### config.mk
export PLATFORM = asap7
export DESIGN_NAME = if_id_queue
export DESIGN_NICKNAME = d
export VERILOG_FILES = /design/src/rtl/if_id_queue.sv
export SDC_FILE = /design/constraint.sdc
export NUM_CORES = 1
export LEC_CHECK = 0
export ABC_AREA = 1
export BUFFER_PORTS_ARGS = -buffer_cell BUFx4_ASAP7_75t_R
export CAP_MARGIN = 5
export CORE_UTILIZATION = 54
export CORNER = BC
export DETAILED_ROUTE_END_ITERATION = 8
export PLACE_DENSITY = 0.79
export SETUP_SLACK_MARGIN = 5.0
export SYNTH_ARGS = -nofsm -noshare
export SYNTH_HDL_FRONTEND = slang
export SYNTH_SLANG_ARGS = --single-unit
export TNS_END_PERCENT = 30
### constraint.sdc
# times in ps, capacitances in fF
create_clock -name clk -period 180 [get_ports clk]
set_input_delay 18 -clock clk [delete_from_list [all_inputs] [get_ports clk]]
set_output_delay 18 -clock clk [all_outputs]
set_load 1 [all_outputs]
### src/rtl/if_id_queue.sv
// Instruction queue between fetch and decode.
// Buffers up to DEPTH {instr, pc} pairs and presents the oldest one to decode
// with a valid/ready handshake (first-word-fall-through from storage). It
// pre-decodes beq/bne on the head entry, and a branch-redirect flush empties it.
module if_id_queue #(
  parameter int          DEPTH    = 4,
  parameter int          PTR_W    = 2,
  parameter logic [31:0] RESET_PC = 32'h0004_0000
) (
  input  logic             clk,
  input  logic             rst,
  input  logic             in_valid,
  input  logic [31:0]      in_instr,
  input  logic [31:0]      in_pc,
  output logic             in_ready,
  input  logic             flush,
  output logic             out_valid,
  output logic [31:0]      out_instr,
  output logic [31:0]      out_pc,
  output logic             out_is_beq,
  output logic             out_is_bne,
  input  logic             out_ready,
  output logic [PTR_W:0]   count
);

  localparam logic [PTR_W:0] FULL_CNT = (PTR_W+1)'(DEPTH);
  localparam logic [5:0]     OP_BEQ   = 6'b000100;
  localparam logic [5:0]     OP_BNE   = 6'b000101;

  // Storage is data only: it is never reset, and only the pointers give it meaning.
  logic [63:0]      r_mem [DEPTH];
  logic [PTR_W-1:0] r_wr_ptr;
  logic [PTR_W-1:0] r_rd_ptr;
  logic [PTR_W:0]   r_count;

  logic             w_push;
  logic             w_pop;
  logic             w_valid;
  logic [63:0]      w_head;

  assign w_valid  = (r_count != '0);
  assign in_ready = (r_count != FULL_CNT);
  assign w_push   = in_valid & in_ready & ~flush;
  assign w_pop    = w_valid & out_ready & ~flush;
  assign w_head   = r_mem[r_rd_ptr];

  assign count      = r_count;
  assign out_valid  = w_valid;
  assign out_instr  = w_valid ? w_head[63:32] : 32'h0;
  assign out_pc     = w_valid ? w_head[31:0]  : RESET_PC;
  assign out_is_beq = w_valid & (w_head[63:58] == OP_BEQ);
  assign out_is_bne = w_valid & (w_head[63:58] == OP_BNE);

  // Write the accepted fetch word into the slot at the write pointer.
  always_ff @(posedge clk) begin
    if (w_push) begin
      r_mem[r_wr_ptr] <= {in_instr, in_pc};
    end
  end

  // Pointer and occupancy control. A flush overrides push and pop, and the
  // pointers wrap naturally because they are exactly log2(DEPTH) bits wide.
  always_ff @(posedge clk or negedge rst) begin
    if (!rst) begin
      r_wr_ptr <= '0;
      r_rd_ptr <= '0;
      r_count  <= '0;
    end else if (flush) begin
      r_wr_ptr <= '0;
      r_rd_ptr <= '0;
      r_count  <= '0;
    end else begin
      if (w_push) r_wr_ptr <= r_wr_ptr + 1'b1;
      if (w_pop)  r_rd_ptr <= r_rd_ptr + 1'b1;
      case ({w_push, w_pop})
        2'b10:   r_count <= r_count + 1'b1;
        2'b01:   r_count <= r_count - 1'b1;
        default: r_count <= r_count;
      endcase
    end
  end

endmodule

==> results.md <==
* Register area share after synthesis at 44.6%
* Hold path endpoint: r_mem[3][63]
* WP data arrival at 248 ps
* CP Capture Type: output pin
* Syn Inst Count at 1,268
* Die height at 19.9 um
* GPL Wtd Cong at 0.564
* DR WL/cell at 2.15 um
* Vias in the first global route at 12,712
* DRT Pass-1 Iters at 4
* Tmin final at 266 ps
* Max Slew Vio Count at 0
* Pin count of the biggest net entering global routing at 34
* Area Growth Syn to Fin at 34.3%
* Hold crit path type: input pin to register
* Post-Place Cells at 1,530
* Power Dens Cells at 41,700 mW/mm^2
* Clk root buf: BUFx4
* Vias per inst at 7.09
* Reg-to-reg setup timing slack at -27 ps
* Total GRT Usage at 12.0%
* Slew headroom at 82.0%
* Synth Register Bits at 263
* Final wirelength at 4.10 mm
* Share of cells above drive strength 1 at 49.6%
* RSZ-0062 raised after global routing: true
* Clock latency at the later pin of the worst-skew pair at 77 ps
* # DRC at 0
* PortBufs at 139
* Die width at 19.9 um
* Dpl hpwl at 2.26 mm
* M4 WL at 420 um
* Drt first-iter violations at 252
* Post-route cell area at 233 sq um
* Reg clk slew, reported paths at 12 ps
* DP Area at 191 sq um
* Mean Syn Cell Area at 0.137 sq um
* Yosys warning count at 1
* TNS Setup at -9784 ps
* Post-layout power at 9.72 mW
* Number of buffers on the longest clock path at 3
* Via Count at 13,555
* Hold Slack at 3.00 ps
* Final ANT Viol Nets at 0
* TritonCTS buffer count at 31
* Tightest Pin Transition at 57.7 ps
* Outcome: finished with violations
* Final hold viol count at 0
* Routed M3 length at 2.08 mm
* Clock skew at 6.64 ps
* Hold depth at 5
* # clock sinks at 263
* First-pass GRT wire length at 6.21 mm
* # diodes at 0
* Max VDD drop at 10.4 mV
* Wl on M2 at 1.45 mm
* Worst Reg-to-Reg Cells at 10
* Number of max-cap violations at 0
* Mapped Area at 173 sq um
* Final worst path period share at 148%
* Core Box Area at 319 sq um
* Distinct cells, synth at 27
* Final worst slack at -85.7 ps
* RR Endpoint: r_mem[0][53]
* Fmax at 3760 MHz
* Starting utilization of the core area at 54.5%
* Critical path type: register to output pin
* Leakage power at 161 nW
* # IOs at 140
* Critical R2R Launch: count[1]
* Crit path max fanout at 7
* CTS tree: done
* Final Non-Filler Cells at 1,911
* CP required at 162 ps
* Htree depth at 1
* Grt ovf at 0
* Crit start category: register
* Hold Startpoint: in_instr[31]
* Post-layout net count at 1,825
* Die ar. at 397 sq um
* Row count at 66
* Final setup fails at 331
* Failing checks: negative setup slack
-- how the worst max path moves through the flow --
stage | startpoint | end | slack, ps | cells after the start
floorplan | count[0] | r_mem[0][60] | -18 | 8
finish | r_rd_ptr[0] | out_is_bne | -86 | 8
global placement | count[0] | r_mem[0][54] | -15 | 7
detailed placement | count[0] | r_mem[0][4] | -17 | 7
global route | r_rd_ptr[0] | out_is_beq | -96 | 8
CTS | r_rd_ptr[0] | out_pc[25] | -88 | 7
-- cell type report --
class,instances,area (sq um)
Multi-Input combinational cell,881,85.6
Fill cell,1346,85.5
Sequential cell,263,77.3
Timing Repair Buffer,553,56.9
Clock buffer,54,7.61
Tap cell,132,3.85
Inverter,18,1.14
Tie cell,7,0.306
Clock inverter,2,0.190
Timing Repair inverter,1,0.0729
-- routing by layer --
metal / share of wire (%) / vias to the layer above / global-route usage [%]
M3: 51 / 892 / 25.7
M4: 10 / 138 / 2.11
M5: 3.6 / 0 / 2.79
M2: 35 / 7261 / 27.3
M1: - / 5264 / -
M6: 0 / 0 / 0
M7: 0 / - / 0
-- logic make-up after synthesis --
kind of cell | after synthesis | share of synthesized area, %
AO/OA/AOI/OAI | 581 | 32.4
buffers and inverters | 123 | 7.58
flip-flops | 263 | 44.6
other | 1 | 0.0252
AND/OR/NAND/NOR | 300 | 15.4
-- synthesized netlist by cell type --
cell type | n | area, sq um
TIEHIx1 | 1 | 0.0437
AND2x4 | 1 | 0.146
NOR2x1 | 77 | 6.74
INVx1 | 16 | 0.700
OA21x2 | 198 | 20.2
AOI21x1 | 63 | 7.35
OAI21x1 | 13 | 1.52
DFFHQNx1 | 256 | 74.6
NAND2x1 | 198 | 17.3
AND2x2 | 13 | 1.14
DFFASRHQNx1 | 7 | 2.65
NAND2x2 | 4 | 0.583
BUFx2 | 58 | 4.23
BUFx12f | 20 | 5.25
INVx8 | 1 | 0.146
NOR2x2 | 1 | 0.146
OR4x1 | 2 | 0.204
AND3x1 | 1 | 0.0875
AO21x1 | 303 | 26.5
OAI22x1 | 1 | 0.146
OA22x2 | 3 | 0.437
BUFx6f | 3 | 0.437
AND4x1 | 1 | 0.102
NOR3x1 | 2 | 0.321
BUFx3 | 16 | 1.40
BUFx4f | 8 | 0.933
INVx2 | 1 | 0.0583
-- where the power goes --
group	internal (mW)	leakage (nW)	switching, mW	total (mW)
logic	2.35	117	1.52	3.87
registers	3.46	37.4	0.553	4.01
clock network	1.03	6.39	0.810	1.84
total	6.84	161	2.88	9.72
-- state kept, by name, summed over array words and instances (netlist names) --
register,flops
r_wr_ptr,2
count,3
r_rd_ptr,2
r_mem,256
-- metrics by stage --
| step | util (%) | worst slack [ps] |
|---|---|---|
| final | 73.1 | -85.7 |
| after global routing | 73.1 | -95.6 |
| after CTS | 71.2 | -87.8 |
| after detailed placement | 59.9 | -16.7 |
| after global placement | 59.9 | -15.1 |
| after floorplan | - | -18.3 |
-- critical path: stages, from the launching register on --
cell and delay [ps]:
DFFASRHQNx1 43, BUFx3 21, INVx5 11, BUFx6f 17, AND2x2 15, OA22x2 22, NAND2x2 12, NOR3x1 13
BUFx4f 15
-- cell usage in the layout (no fill, tap or decap) --
master	netlist	layout
NAND2x1	198	160
AND4x1	1	1
BUFx4	0	95
OA21x2	198	198
BUFx10	0	2
INVx5	0	1
INVx4	0	1
NOR2x2	1	7
OR4x2	0	1
BUFx3	16	46
BUFx8	0	28
AND2x2	13	12
INVx3	0	3
DFFHQNx1	256	256
INVx8	1	1
OAI21x1	13	13
OAI22x1	1	1
INVx2	1	3
BUFx6f	3	57
BUFx4f	8	67
NOR3x1	2	2
BUFx12f	20	31
BUFx12	0	1
OA22x2	3	3
INVx6	0	2
TIEHIx1	1	7
OR4x1	2	1
AO21x1	303	303
BUFx16f	0	1
AND2x4	1	2
BUFx2	58	278
INVx1	16	10
BUFx24	0	1
DFFASRHQNx1	7	7
AND3x1	1	1
NOR2x1	77	71
AOI21x1	63	63
NAND2x2	4	42
-- what timing repair did --
action | in CTS | in global routing
gates resized for setup | 94 | 124
pin swaps | 7 | 36
hold endpoints to repair | 270 | 11
cloned | 17 | 10
endpoints found under the setup margin | 322 | 333
setup buffers | 23 | 12
hold buffers | 266 | 3
Power figures use the tool's default switching activity.
